===== src/rtl/adjust_sequencer.sv =====
// -----------------------------------------------------------------------------
// adjust_sequencer
//
// Front-end controller for adjust_inc_control. Turns two debounced buttons
// into a one-hot field selector and a single-cycle increment strobe.
//   - mode press steps RUN -> HOURS -> MINUTES -> SECONDS -> RUN
//   - inc press emits one strobe; holding inc auto-repeats after HOLD_TICKS,
//     then every REPEAT_TICKS
//   - inactivity for TIMEOUT_TICKS forces a return to RUN
//   - blink flashes the field being edited (1 = visible)
//
// Ports:
//   clk              system clock
//   reset_n          asynchronous, active-low reset
//   btn_mode         debounced mode button level, 1 = pressed
//   btn_inc          debounced increment button level, 1 = pressed
//   adjust_mode[2:0] one-hot field select: bit2 hours, bit1 minutes,
//                    bit0 seconds, 000 = RUN
//   adjust_increment registered single-cycle increment strobe
//   blink            display phase, 1 = field visible
//   adjusting        high in any non-RUN state
// -----------------------------------------------------------------------------
module adjust_sequencer #(
  parameter int TICK_DIV      = 50000,
  parameter int HOLD_TICKS    = 500,
  parameter int REPEAT_TICKS  = 100,
  parameter int TIMEOUT_TICKS = 10000,
  parameter int BLINK_TICKS   = 250
) (
  input  logic       clk,
  input  logic       reset_n,
  input  logic       btn_mode,
  input  logic       btn_inc,
  output logic [2:0] adjust_mode,
  output logic       adjust_increment,
  output logic       blink,
  output logic       adjusting
);

  localparam int TICK_W   = $clog2(TICK_DIV);
  localparam int HOLD_MAX = (HOLD_TICKS > REPEAT_TICKS) ? HOLD_TICKS : REPEAT_TICKS;
  localparam int HOLD_W   = $clog2(HOLD_MAX + 1);
  localparam int TO_W     = $clog2(TIMEOUT_TICKS + 1);
  localparam int BLINK_W  = $clog2(BLINK_TICKS + 1);

  // State encoding doubles as the adjust_mode output.
  typedef enum logic [2:0] {
    ST_RUN     = 3'b000,
    ST_HOURS   = 3'b100,
    ST_MINUTES = 3'b010,
    ST_SECONDS = 3'b001
  } state_t;

  state_t              r_state;
  state_t              w_next_state;

  logic [TICK_W-1:0]   r_tick_cnt;
  logic                r_mode_prev;
  logic                r_inc_prev;
  logic [HOLD_W-1:0]   r_hold_cnt;
  logic                r_rep_armed;
  logic                r_rep_phase;   // 0: waiting for first hold, 1: repeating
  logic [TO_W-1:0]     r_timeout;
  logic                r_inc_pulse;
  logic                r_blink;
  logic [BLINK_W-1:0]  r_blink_cnt;
  logic                r_adjusting;

  logic                w_tick;
  logic                w_mode_press;
  logic                w_inc_press;
  logic                w_in_adjust;
  logic                w_inc_start;
  logic                w_hold_last;
  logic                w_rep_pulse;
  logic                w_timeout;

  // ---------------------------------------------------------------------------
  // Free-running tick prescaler
  // ---------------------------------------------------------------------------
  assign w_tick = (r_tick_cnt == TICK_W'(TICK_DIV - 1));

  // NOTE: sequential state uses non-blocking assignments so every register
  // samples the values from before the edge.
  always_ff @(posedge clk or negedge reset_n) begin
    if (!reset_n) begin
      r_tick_cnt <= '0;
    end else if (w_tick) begin
      r_tick_cnt <= '0;
    end else begin
      r_tick_cnt <= r_tick_cnt + 1'b1;
    end
  end

  // ---------------------------------------------------------------------------
  // Press detection. Previous levels reset to 1 so a button held through
  // reset must be released before it can register a press.
  // ---------------------------------------------------------------------------
  always_ff @(posedge clk or negedge reset_n) begin
    if (!reset_n) begin
      r_mode_prev <= 1'b1;
      r_inc_prev  <= 1'b1;
    end else begin
      r_mode_prev <= btn_mode;
      r_inc_prev  <= btn_inc;
    end
  end

  assign w_mode_press = btn_mode & ~r_mode_prev;
  assign w_inc_press  = btn_inc  & ~r_inc_prev;
  assign w_in_adjust  = (r_state != ST_RUN);

  // A mode press in the same cycle swallows the inc press.
  assign w_inc_start  = w_inc_press & w_in_adjust & ~w_mode_press;

  // ---------------------------------------------------------------------------
  // Auto-repeat: the hold counter counts ticks while armed; its target is
  // HOLD_TICKS before the first repeat and REPEAT_TICKS afterwards.
  // ---------------------------------------------------------------------------
  assign w_hold_last = r_rep_phase ? (r_hold_cnt == HOLD_W'(REPEAT_TICKS - 1))
                                   : (r_hold_cnt == HOLD_W'(HOLD_TICKS - 1));

  assign w_rep_pulse = r_rep_armed & btn_inc & w_tick & w_hold_last & ~w_mode_press;

  // Expiry happens on the tick that takes the counter to zero, unless some
  // activity reloads it in that same cycle.
  assign w_timeout = w_in_adjust & w_tick & (r_timeout <= TO_W'(1)) &
                     ~w_mode_press & ~w_inc_press & ~w_rep_pulse;

  always_ff @(posedge clk or negedge reset_n) begin
    if (!reset_n) begin
      r_rep_armed <= 1'b0;
      r_rep_phase <= 1'b0;
      r_hold_cnt  <= '0;
    end else if (w_mode_press || w_timeout || !btn_inc || !w_in_adjust) begin
      // Field change, timeout or release cancels the repeat until a new press.
      r_rep_armed <= 1'b0;
      r_rep_phase <= 1'b0;
      r_hold_cnt  <= '0;
    end else if (w_inc_start) begin
      r_rep_armed <= 1'b1;
      r_rep_phase <= 1'b0;
      r_hold_cnt  <= '0;
    end else if (r_rep_armed && w_tick) begin
      if (w_hold_last) begin
        r_rep_phase <= 1'b1;
        r_hold_cnt  <= '0;
      end else begin
        r_hold_cnt  <= r_hold_cnt + 1'b1;
      end
    end
  end

  always_ff @(posedge clk or negedge reset_n) begin
    if (!reset_n) begin
      r_inc_pulse <= 1'b0;
    end else begin
      r_inc_pulse <= w_inc_start | w_rep_pulse;
    end
  end

  // ---------------------------------------------------------------------------
  // Inactivity timeout
  // ---------------------------------------------------------------------------
  always_ff @(posedge clk or negedge reset_n) begin
    if (!reset_n) begin
      r_timeout <= '0;
    end else if (w_mode_press || w_inc_press || w_rep_pulse) begin
      r_timeout <= TO_W'(TIMEOUT_TICKS);
    end else if (w_in_adjust && w_tick && (r_timeout != '0)) begin
      r_timeout <= r_timeout - 1'b1;
    end
  end

  // ---------------------------------------------------------------------------
  // Mode FSM
  // ---------------------------------------------------------------------------
  always_ff @(posedge clk or negedge reset_n) begin
    if (!reset_n) begin
      r_state     <= ST_RUN;
      r_adjusting <= 1'b0;
    end else begin
      r_state     <= w_next_state;
      r_adjusting <= (w_next_state != ST_RUN);
    end
  end

  // NOTE: the default assignment comes first so every path drives
  // w_next_state and no latch is inferred.
  always_comb begin
    w_next_state = r_state;
    if (w_mode_press) begin
      case (r_state)
        ST_RUN:     w_next_state = ST_HOURS;
        ST_HOURS:   w_next_state = ST_MINUTES;
        ST_MINUTES: w_next_state = ST_SECONDS;
        default:    w_next_state = ST_RUN;
      endcase
    end else if (w_timeout) begin
      w_next_state = ST_RUN;
    end
  end

  // ---------------------------------------------------------------------------
  // Blink: steady in RUN; in adjust states the phase restarts visible on
  // entry and on every increment so the field never vanishes while edited.
  // ---------------------------------------------------------------------------
  always_ff @(posedge clk or negedge reset_n) begin
    if (!reset_n) begin
      r_blink     <= 1'b1;
      r_blink_cnt <= '0;
    end else if ((w_next_state == ST_RUN) || (w_next_state != r_state) ||
                 w_inc_start || w_rep_pulse) begin
      r_blink     <= 1'b1;
      r_blink_cnt <= '0;
    end else if (w_tick) begin
      if (r_blink_cnt == BLINK_W'(BLINK_TICKS - 1)) begin
        r_blink     <= ~r_blink;
        r_blink_cnt <= '0;
      end else begin
        r_blink_cnt <= r_blink_cnt + 1'b1;
      end
    end
  end

  assign adjust_mode      = r_state;
  assign adjust_increment = r_inc_pulse;
  assign blink            = r_blink;
  assign adjusting        = r_adjusting;

endmodule


===== config.mk =====
export PLATFORM = ihp-sg13g2
export DESIGN_NAME = adjust_sequencer
export DESIGN_NICKNAME = d
export VERILOG_FILES = /design/src/rtl/adjust_sequencer.sv
export SDC_FILE = /design/constraint.sdc
export NUM_CORES = 1
export LEC_CHECK = 0
export BUFFER_PORTS_ARGS = -buffer_cell sg13g2_buf_4
export CORE_MARGIN = 30
export CORE_UTILIZATION = 40
export CTS_BUF_LIST = sg13g2_buf_4 sg13g2_buf_8 sg13g2_buf_16
export CTS_CLUSTER_SIZE = 7
export DETAILED_ROUTE_END_ITERATION = 7
export GPL_ROUTABILITY_DRIVEN = 0
export GPL_TIMING_DRIVEN = 0
export PLACE_DENSITY = 0.65
export REMOVE_ABC_BUFFERS = 1
export SLEW_MARGIN = 20
export SYNTH_ARGS = -nofsm -noshare
export SYNTH_HDL_FRONTEND = slang
export SYNTH_SLANG_ARGS = --single-unit

===== constraint.sdc =====
create_clock -name clk -period 1.4 [get_ports clk]
set_input_delay 0.14 -clock clk [delete_from_list [all_inputs] [get_ports clk]]
set_output_delay 0.14 -clock clk [all_outputs]
set_load 0.1 [all_outputs]

* After elaboration in Yosys (flattened, before gate mapping) *
Cells that the tools add are included.

word-level totals
  register bits = 57
  input bits = 4
  output and inout bits = 6
  word-level logic and storage cells = 93

cells by class
  add/subtract/negate cells = 4
  $lt $le $gt $ge = 1
  equal/unequal tests = 7
  multiplexer cells = 23
  bitwise gates (word level) = 20
  reductions and logical operators = 26

operators by type and width
  operator               count
  $mux 9                 4
  $mux 14                2
  $mux 8                 3
  $add 16x1->16 const B  1
  $eq 16x16->1 const B   1
  $mux 16                1
  $le 14x1->1 const B    1
  $reduce_bool 14->1     1
  $sub 14x1->14 const B  1
  $and 1x1->1            13
  $reduce_bool 3->1      4
  $mux 1                 10
  $add 9x1->9 const B    1
  $eq 9x7->1 const B     1
  $eq 9x9->1 const B     1
  $pmux 3 s3             1
  $add 8x1->8 const B    1
  $eq 8x8->1 const B     1
  $logic_or 1x1->1       8
  $reduce_bool 2->1      4
  $logic_not 3->1        2
  $mux 3                 2
  $not 1->1              6
  $reduce_and 2->1       2
  other kinds (6)        9

* Depth between registers and ports, before layout *
Gate-level depths: netlist (run 1).

  word-level depth = 14
  mapped depth = 8
  depth with buffers taken out = 5

* Worst setup path after synthesis (run 1) *
No wires, ideal clock.

  path kind = reg2reg
  start = register r_state[0], in the netlist adjust_mode[0]
  end = register r_timeout[11]
  library setup time = 0.138 ns
  arrival time = 1.313 ns
  required time = 1.262 ns
  slack = -0.051 ns
  stages on the path, launching flop included = 7
  buffers on the path = 1
  clock period less this slack = 1.451 ns
  cell sequence = dfrbpq_1 > nor3_2 > nor2_1 > nand3_1 > buf_2 > or2_1 > a221oi_1

on the way
  cells in the longest elaborated chain, start to end = 4

ends and longest elaborated chain
  item                            RTL line  source
  from (decl)                     54        state_t r_state;
  from (signal assigned)          183       r_state <= w_next_state;
  $reduce_bool 3->1               111       assign w_in_adjust = (r_state != ST_RUN);
  $logic_and 1x1->1 (2 in a row)  170       end else if (w_in_adjust && w_tick && (r_timeout != '0)) begin
  $reduce_bool 2->1 (no line)     -
  to (signal assigned)            169       r_timeout <= TO_W'(TIMEOUT_TICKS);
  to (signal assigned)            171       r_timeout <= r_timeout - 1'b1;
  to (decl)                       63        logic [TO_W-1:0] r_timeout;

No other way between the ends.
A chain may end at the register's enable or synchronous reset.

* Worst setup path in the final report (run 1) *
  start = register r_tick_cnt[15]
  end = register r_hold_cnt[7]

on the way
  cells in the longest elaborated chain, start to end = 10
  elaborated cells between the ends (all ways) = 16
  those cells by class = eq/ne: 1; mux: 1; bitwise: 9; reduce/logical: 5

ends and longest elaborated chain
  item                                                          RTL line  source
  from (decl)                                                   57        logic [TICK_W-1:0] r_tick_cnt;
  from (signal assigned)                                        91        r_tick_cnt <= r_tick_cnt + 1'b1;
  $eq 16x16->1 *                                                81        assign w_tick = (r_tick_cnt == TICK_W'(TICK_DIV - 1));
  $and 1x1->1, on equally long branches (3 in a row)            127, 123
  $and 1x1->1 / $not 1->1 (equally long branches)               128       ~w_mode_press & ~w_inc_press & ~w_rep_pulse;
  $and 1x1->1                                                   128
  $logic_or 1x1->1 (3 in a row)                                 135       end else if (w_mode_press || w_timeout || !btn_inc || !w_in_adjust) begin
  $reduce_bool 3->1 (no line) / $mux 9 (equally long branches)  -
  to (signal assigned)                                          149       r_hold_cnt <= r_hold_cnt + 1'b1;
  to (decl)                                                     60        logic [HOLD_W-1:0] r_hold_cnt;

Mark *: on every way between the ends. The rest lies on a longest branch, timed or not.

==> results of run 1 <==
-- worst min-delay path, cell delays in order --
cell and delay, ns:
buf_4 0.06, buf_1 0.14, buf_1 0.14
-- report_power, final --
group | total, W | internal, W | switching [W]
Combinational | 0.000564 | 0.000158 | 0.000406
Clock | 0.00239 | 0.00176 | 0.000631
Sequential | 0.00231 | 0.00226 | 0.0000483
Total | 0.00526 | 0.00417 | 0.00109
-- cell families after synthesis --
| group | synth area share, % |
|---|---|
| compound gates | 9.84 |
| xor+xnor | 6.26 |
| buf+inv | 3.62 |
| flops | 50.1 |
| mux | 0.652 |
| simple gates | 29.5 |
-- per-stage QoR --
stage / instances / setup slack [ns] / total power [W] / hold WS (ns)
6_report: 420 / -0.0208 / 0.00526 / 0.158
5_1_grt: 420 / -0.130 / 0.00541 / 0.175
4_1_cts: 405 / -0.0504 / 0.00525 / 0.154
3_5_place_dp: 350 / -0.703 / 0.00285 / 0.279
3_3_place_gp: 321 / -0.444 / 0.00281 / 0.269
2_1_floorplan: 312 / -0.141 / 0.00266 / 0.191
-- state kept, by name (all words and copies together) (netlist names) --
register / flops
r_inc_prev: 1
r_hold_cnt: 9
blink: 1
adjust_increment: 1
adjust_mode: 3
r_rep_phase: 1
r_timeout: 14
r_mode_prev: 1
adjusting: 1
r_rep_armed: 1
r_tick_cnt: 16
r_blink_cnt: 8
-- metal layers --
| metal | part of all wire [%] | vias up | global-route usage [%] |
|---|---|---|---|
| Metal4 | 4.8 | 0 | 0 |
| Metal1 | - | 1426 | - |
| Metal3 | 42 | 91 | 7.58 |
| Metal2 | 53 | 1340 | 12.1 |
| Metal5 | 0 | - | 0 |
-- cells in the final DEF (no fill, tap or decap), types with 10 or more instances in the layout --
master and instances:
nor4_2 10, buf_2 14, buf_16 17, nor2_1 20, nand4_1 17, nand2_1 22, buf_1 44, o21ai_1 24
xnor2_1 18, dfrbpq_1 53, a221oi_1 16, inv_1 22, buf_4 13, buf_8 11, nand3_1 15
-- how the worst max path moves through the flow --
| stage | start | endpoint | depth (start not counted) |
|---|---|---|---|
| 2_1_floorplan | adjust_mode[0]$_DFF_PN0_ | r_timeout[6]$_DFFE_PN0P_ | 5 |
| 3_3_place_gp | r_tick_cnt[0]$_DFF_PN0_ | r_hold_cnt[6]$_DFFE_PN0P_ | 5 |
| 3_5_place_dp | r_tick_cnt[6]$_DFF_PN0_ | adjust_mode[1]$_DFF_PN0_ | 9 |
| 4_1_cts | r_tick_cnt[9]$_DFF_PN0_ | r_timeout[5]$_DFFE_PN0P_ | 8 |
| 5_1_grt | r_tick_cnt[15]$_DFF_PN0_ | r_timeout[5]$_DFFE_PN0P_ | 9 |
| 6_report | r_tick_cnt[15]$_DFF_PN0_ | r_hold_cnt[7]$_DFFE_PN0P_ | 8 |
-- what timing repair did --
item	CTS	global route
endpoints found under the setup margin	39	41
pin swaps	22	42
hold buffers	2	0
resized for setup	37	39
setup buffers	32	19
hold endpoints to repair	5	0
-- final cells by class --
cell class | instances | area (µm²) | share of cell area [%]
Timing Repair Buffer | 84 | 958 | 13.0
Multi-Input combinational cell | 240 | 2740 | 37.2
Inverter | 15 | 81.6 | 1.11
Sequential cell | 57 | 2800 | 38.1
Clock buffer | 17 | 740 | 10.1
Clock inverter | 7 | 38.1 | 0.518
==> impl_metrics.ini, run 1 <==
[run_status]
status = finished with violations
violations = max-fanout violations, negative setup slack

[worst_setup_path]
required_ns = 1.73
critPathCaptureType = flip-flop
critical-path-top-delay-family = simple AND/OR/NAND/NOR gates
r2r_setup_slack_ns = -0.02
path_buf_inv = 3
worstPathMaxFanout = 4
crit_path_start_kind = flip-flop
worstPathArrival_ns = 1.75
slowest_delay_ns = 0.24
r2r_end = r_hold_cnt[7]$_DFFE_PN0P_
path_cells = nand4_1 > or4_1 > buf_8 > buf_2 > buf_2 > nor4_1 > mux2_1 > nor4_1
worst_r2r_startpoint = r_tick_cnt[15]$_DFF_PN0_
path_class = reg -> reg
cp_slowest_cell = or4_1
reg2reg_depth = 8

[grt]
overflow = 0
grt_pass1_wl_um = 17500
grt_pass1_vias = 2776
antenna_found_initial = 0
track_usage_pct = 4.79
grt_max_degree = 17

[route]
wl_metal2_um = 5980
vias_per_cell = 6.80
routed_wl_um = 11300
drc = 0
routed-wl-metal3_um = 4810
wire_per_inst_um = 27.0
ant_nets = 0
dr_total_vias = 2857
drtPass1Iterations = 4
route.metal4.wl_um = 543
drt_iter0_drc = 139

[floorplan]
core-area_um2 = 13800
die_x_um = 178
num_rows = 31
num_tap_cells = 0
pin_count = 10
die_y_um = 178
start_util_pct = 40.4
die-area_um2 = 31700

[final_layout]
syn2layout_area_growth_pct = 32.1
layout-drive-gt1-share_pct = 21.7
antennaDiodeCount = 0
n_fill_cell = 747
final_nets = 419
final_area_um2 = 7360
post-route-util_pct = 53.4

[timing]
fin_setup_tns_ns = -0.141
post-route-min-period_ns = 1.42
fin_skew_ns = 0.00908
setup_viol = 11
tightest_slew_ns = 0.323
slew_headroom_pct = 87.1
layout_setup_ws_ns = -0.0208
hold_violations = 0
drv_slew = 0
post-route-period-util_pct = 101
rsz0062_at_grt = true
drv_fanout = 1
fmax_mhz = 704

[synth]
netlist-cell-type-count = 31
synth.most_common_cell = dfrbpq_1
synth_top_cells_by_area = dfrbpq_1, xnor2_1, a221oi_1
synth_commonest_cells = dfrbpq_1, nand2_1, nor2_1, o21ai_1, xnor2_1
yosysSeqAreaShare_pct = 50.1
netlist.area_leader.share_pct = 50.1
yosys.area.top_type = dfrbpq_1
syn_inst = 325
ys.flop_type = dfrbpq_1
synth_warnings = 1
synth_area_um2 = 5570
syn_area_per_cell_um2 = 17.1
ys_seq_elements = 57

[place]
postPlaceCellArea_um2 = 5790
place_hpwl_um = 7130
port_buffers = 9

[worst_hold_path]
hp-class = in -> async

[cts]
cts_inserted_buffers = 17
cts_root_buffer = buf_4
cts_num_sinks = 57
clock_latency_ns = 0.45
cts_max_path_buffers = 2
htree_num_levels = 4
tritoncts = done
cts.reportedPaths.clkPinSlew_ns = 0.03

[job]
cap_violations = 0

[power_and_ir_drop]
leakagePower_nw = 455
max-vdd-ir-drop_mv = 6.34
power_density_nw_per_um2 = 715
Power figures use the tool's default switching activity.
==> inputs of run 2 (changes only) <==
Settings changed: CORE_MARGIN 30 to 20.
==> impl_metrics.ini, run 2 (synthesis gave the netlist of run 1 again) <==
[timing]
post-route-min-period_ns = 1.39
drv_slew = 0
fmax_mhz = 721
hold_violations = 0
fin_skew_ns = 0.0124
rsz0062_at_grt = true
drv_fanout = 1
post-route-period-util_pct = 99.1
tightest_slew_ns = 0.336
fin_setup_tns_ns = 0
setup_viol = 0
slew_headroom_pct = 86.6

[grt]
grt_max_degree = 17
grt_pass1_wl_um = 16700
grt_util_metal4_pct = 0
top_usage_layer = Metal2
antenna_found_initial = 0
grt.metal3_usage_pct = 9.17
grt.metal2_usage_pct = 15.5
track_usage_pct = 5.99
overflow = 0
grt_pass1_vias = 2713

[worst_setup_path]
worstPathArrival_ns = 1.71
critPathCaptureType = flip-flop
r2r_setup_slack_ns = 0.01
path_class = reg -> reg
worst_r2r_startpoint = r_tick_cnt[8]$_DFF_PN0_
crit_path_start_kind = flip-flop
required_ns = 1.73
worstPathMaxFanout = 8
critPathLaunch = r_tick_cnt[8]$_DFF_PN0_

[floorplan]
num_rows = 30
pin_count = 10
die_x_um = 158
num_tap_cells = 0
die-area_um2 = 25000
core-area_um2 = 13300
start_util_pct = 41.8
die_y_um = 158

[place]
dp.cells = 349
place_hpwl_um = 6990
port_buffers = 9
postPlaceCellArea_um2 = 5780

[cts]
tritoncts = done
cts.reportedPaths.clkPinSlew_ns = 0.03
clock_latency_ns = 0.46
cts_num_sinks = 57
cts_root_buffer = buf_4
cts_inserted_buffers = 17
htree_num_levels = 4
cts_max_path_buffers = 2

[power_and_ir_drop]
combPwrFrac_pct = 10.0
power_density_nw_per_um2 = 729
p_seq_share_pct = 44.2
clkPwrFrac_pct = 45.7
max-vdd-ir-drop_mv = 6.19
swShare_pct = 20.2
leakagePower_nw = 440
p_sw_w = 0.00105
p_int_w = 0.00416

[route]
drt_iter0_drc = 197
wire_per_inst_um = 25.5
drc = 0
vias_per_cell = 6.75
dr_total_vias = 2754
ant_nets = 0
routed_wl_um = 10400
drtPass1Iterations = 4

[final_layout]
largest-register = r_tick_cnt
final_area_um2 = 7160
final_nets = 407
layout_common_cells = dfrbpq_1, buf_1, nor2_1, o21ai_1
layout-drive-gt1-share_pct = 17.6
layout.area.seq_um2 = 2800
n_fill_cell = 714
stdcell_count = 408
post-route-util_pct = 53.7
reg_top3 = r_tick_cnt x16, r_timeout x14, r_hold_cnt x9
final_common_cell = dfrbpq_1
largest_reg_flops = 16
multi_input_area_um2 = 2650
antennaDiodeCount = 0
syn2layout_area_growth_pct = 28.5

[worst_hold_path]
hp-class = in -> async

[run_status]
status = finished with violations
violations = max-fanout violations

[job]
cap_violations = 0
-- run 2: changes by cell type in the layout (fill, tap and decap cells not counted), sizes merged --
cell,before,now
buf,99,87
-- run 2: power groups by stage --
stage	combinational (W)	clock, W	sequential [W]
after floorplan	0.000152	0	0.00251
after global placement	0.000482	0	0.00232
after detailed placement	0.000512	0	0.00233
after CTS	0.000519	0.00242	0.00230
after global routing	0.000562	0.00251	0.00231
final	0.000523	0.00239	0.00231
-- run 2: through the flow --
| step | setup slack (ns) | hold WS, ns | power, W |
|---|---|---|---|
| after CTS | -0.0207 | 0.0351 | 0.00524 |
| after detailed placement | -0.474 | 0.283 | 0.00284 |
| after floorplan | -0.141 | 0.191 | 0.00266 |
| final | 0.0123 | 0.0440 | 0.00522 |
| after global routing | -0.0938 | 0.0256 | 0.00539 |
| after global placement | -0.480 | 0.269 | 0.00280 |
-- run 2: final timing paths --
kind	end	depth (start not counted)
setup / recovery	r_blink_cnt[1]$_DFFE_PN0P_	9
hold / removal	r_tick_cnt[9]$_DFF_PN0_	2
setup reg to reg	r_blink_cnt[1]$_DFFE_PN0P_	9
hold reg to reg	r_tick_cnt[13]$_DFF_PN0_	1
max in group asynchronous	r_tick_cnt[1]$_DFF_PN0_	4
min in group clk	r_mode_prev$_DFF_PN1_	3
-- run 2: worst max-delay path: stages (launching register included) --
cell,delay [ns]
dfrbpq_1,0.18
nand4_1,0.16
or4_1,0.24
buf_8,0.10
buf_1,0.07
nor2_2,0.10
buf_8,0.10
buf_8,0.07
nand3b_1,0.08
a221oi_1,0.13
-- run 2: area by class of cell --
class	count	share of cell area, %
Sequential cell	57	39.1
Multi-Input combinational cell	240	37.0
Timing Repair Buffer	72	11.9
Clock buffer	17	10.3
Inverter	15	1.14
Clock inverter	7	0.532
-- run 2: metal layers --
metal	part of all wire, %	wire length (µm)	up-vias
Metal1	-	-	1406
Metal2	55	5730	1268
Metal3	41	4260	80
Metal4	4.0	415	0
Metal5	0	0	-
-- run 2: what timing repair did --
action | in CTS | in global routing
endpoints found under the setup margin | 39 | 35
setup buffers | 14 | 19
resized for setup | 29 | 24
hold endpoints to repair | 9 | 0
pin swaps | 9 | 28
hold buffers | 2 | 0
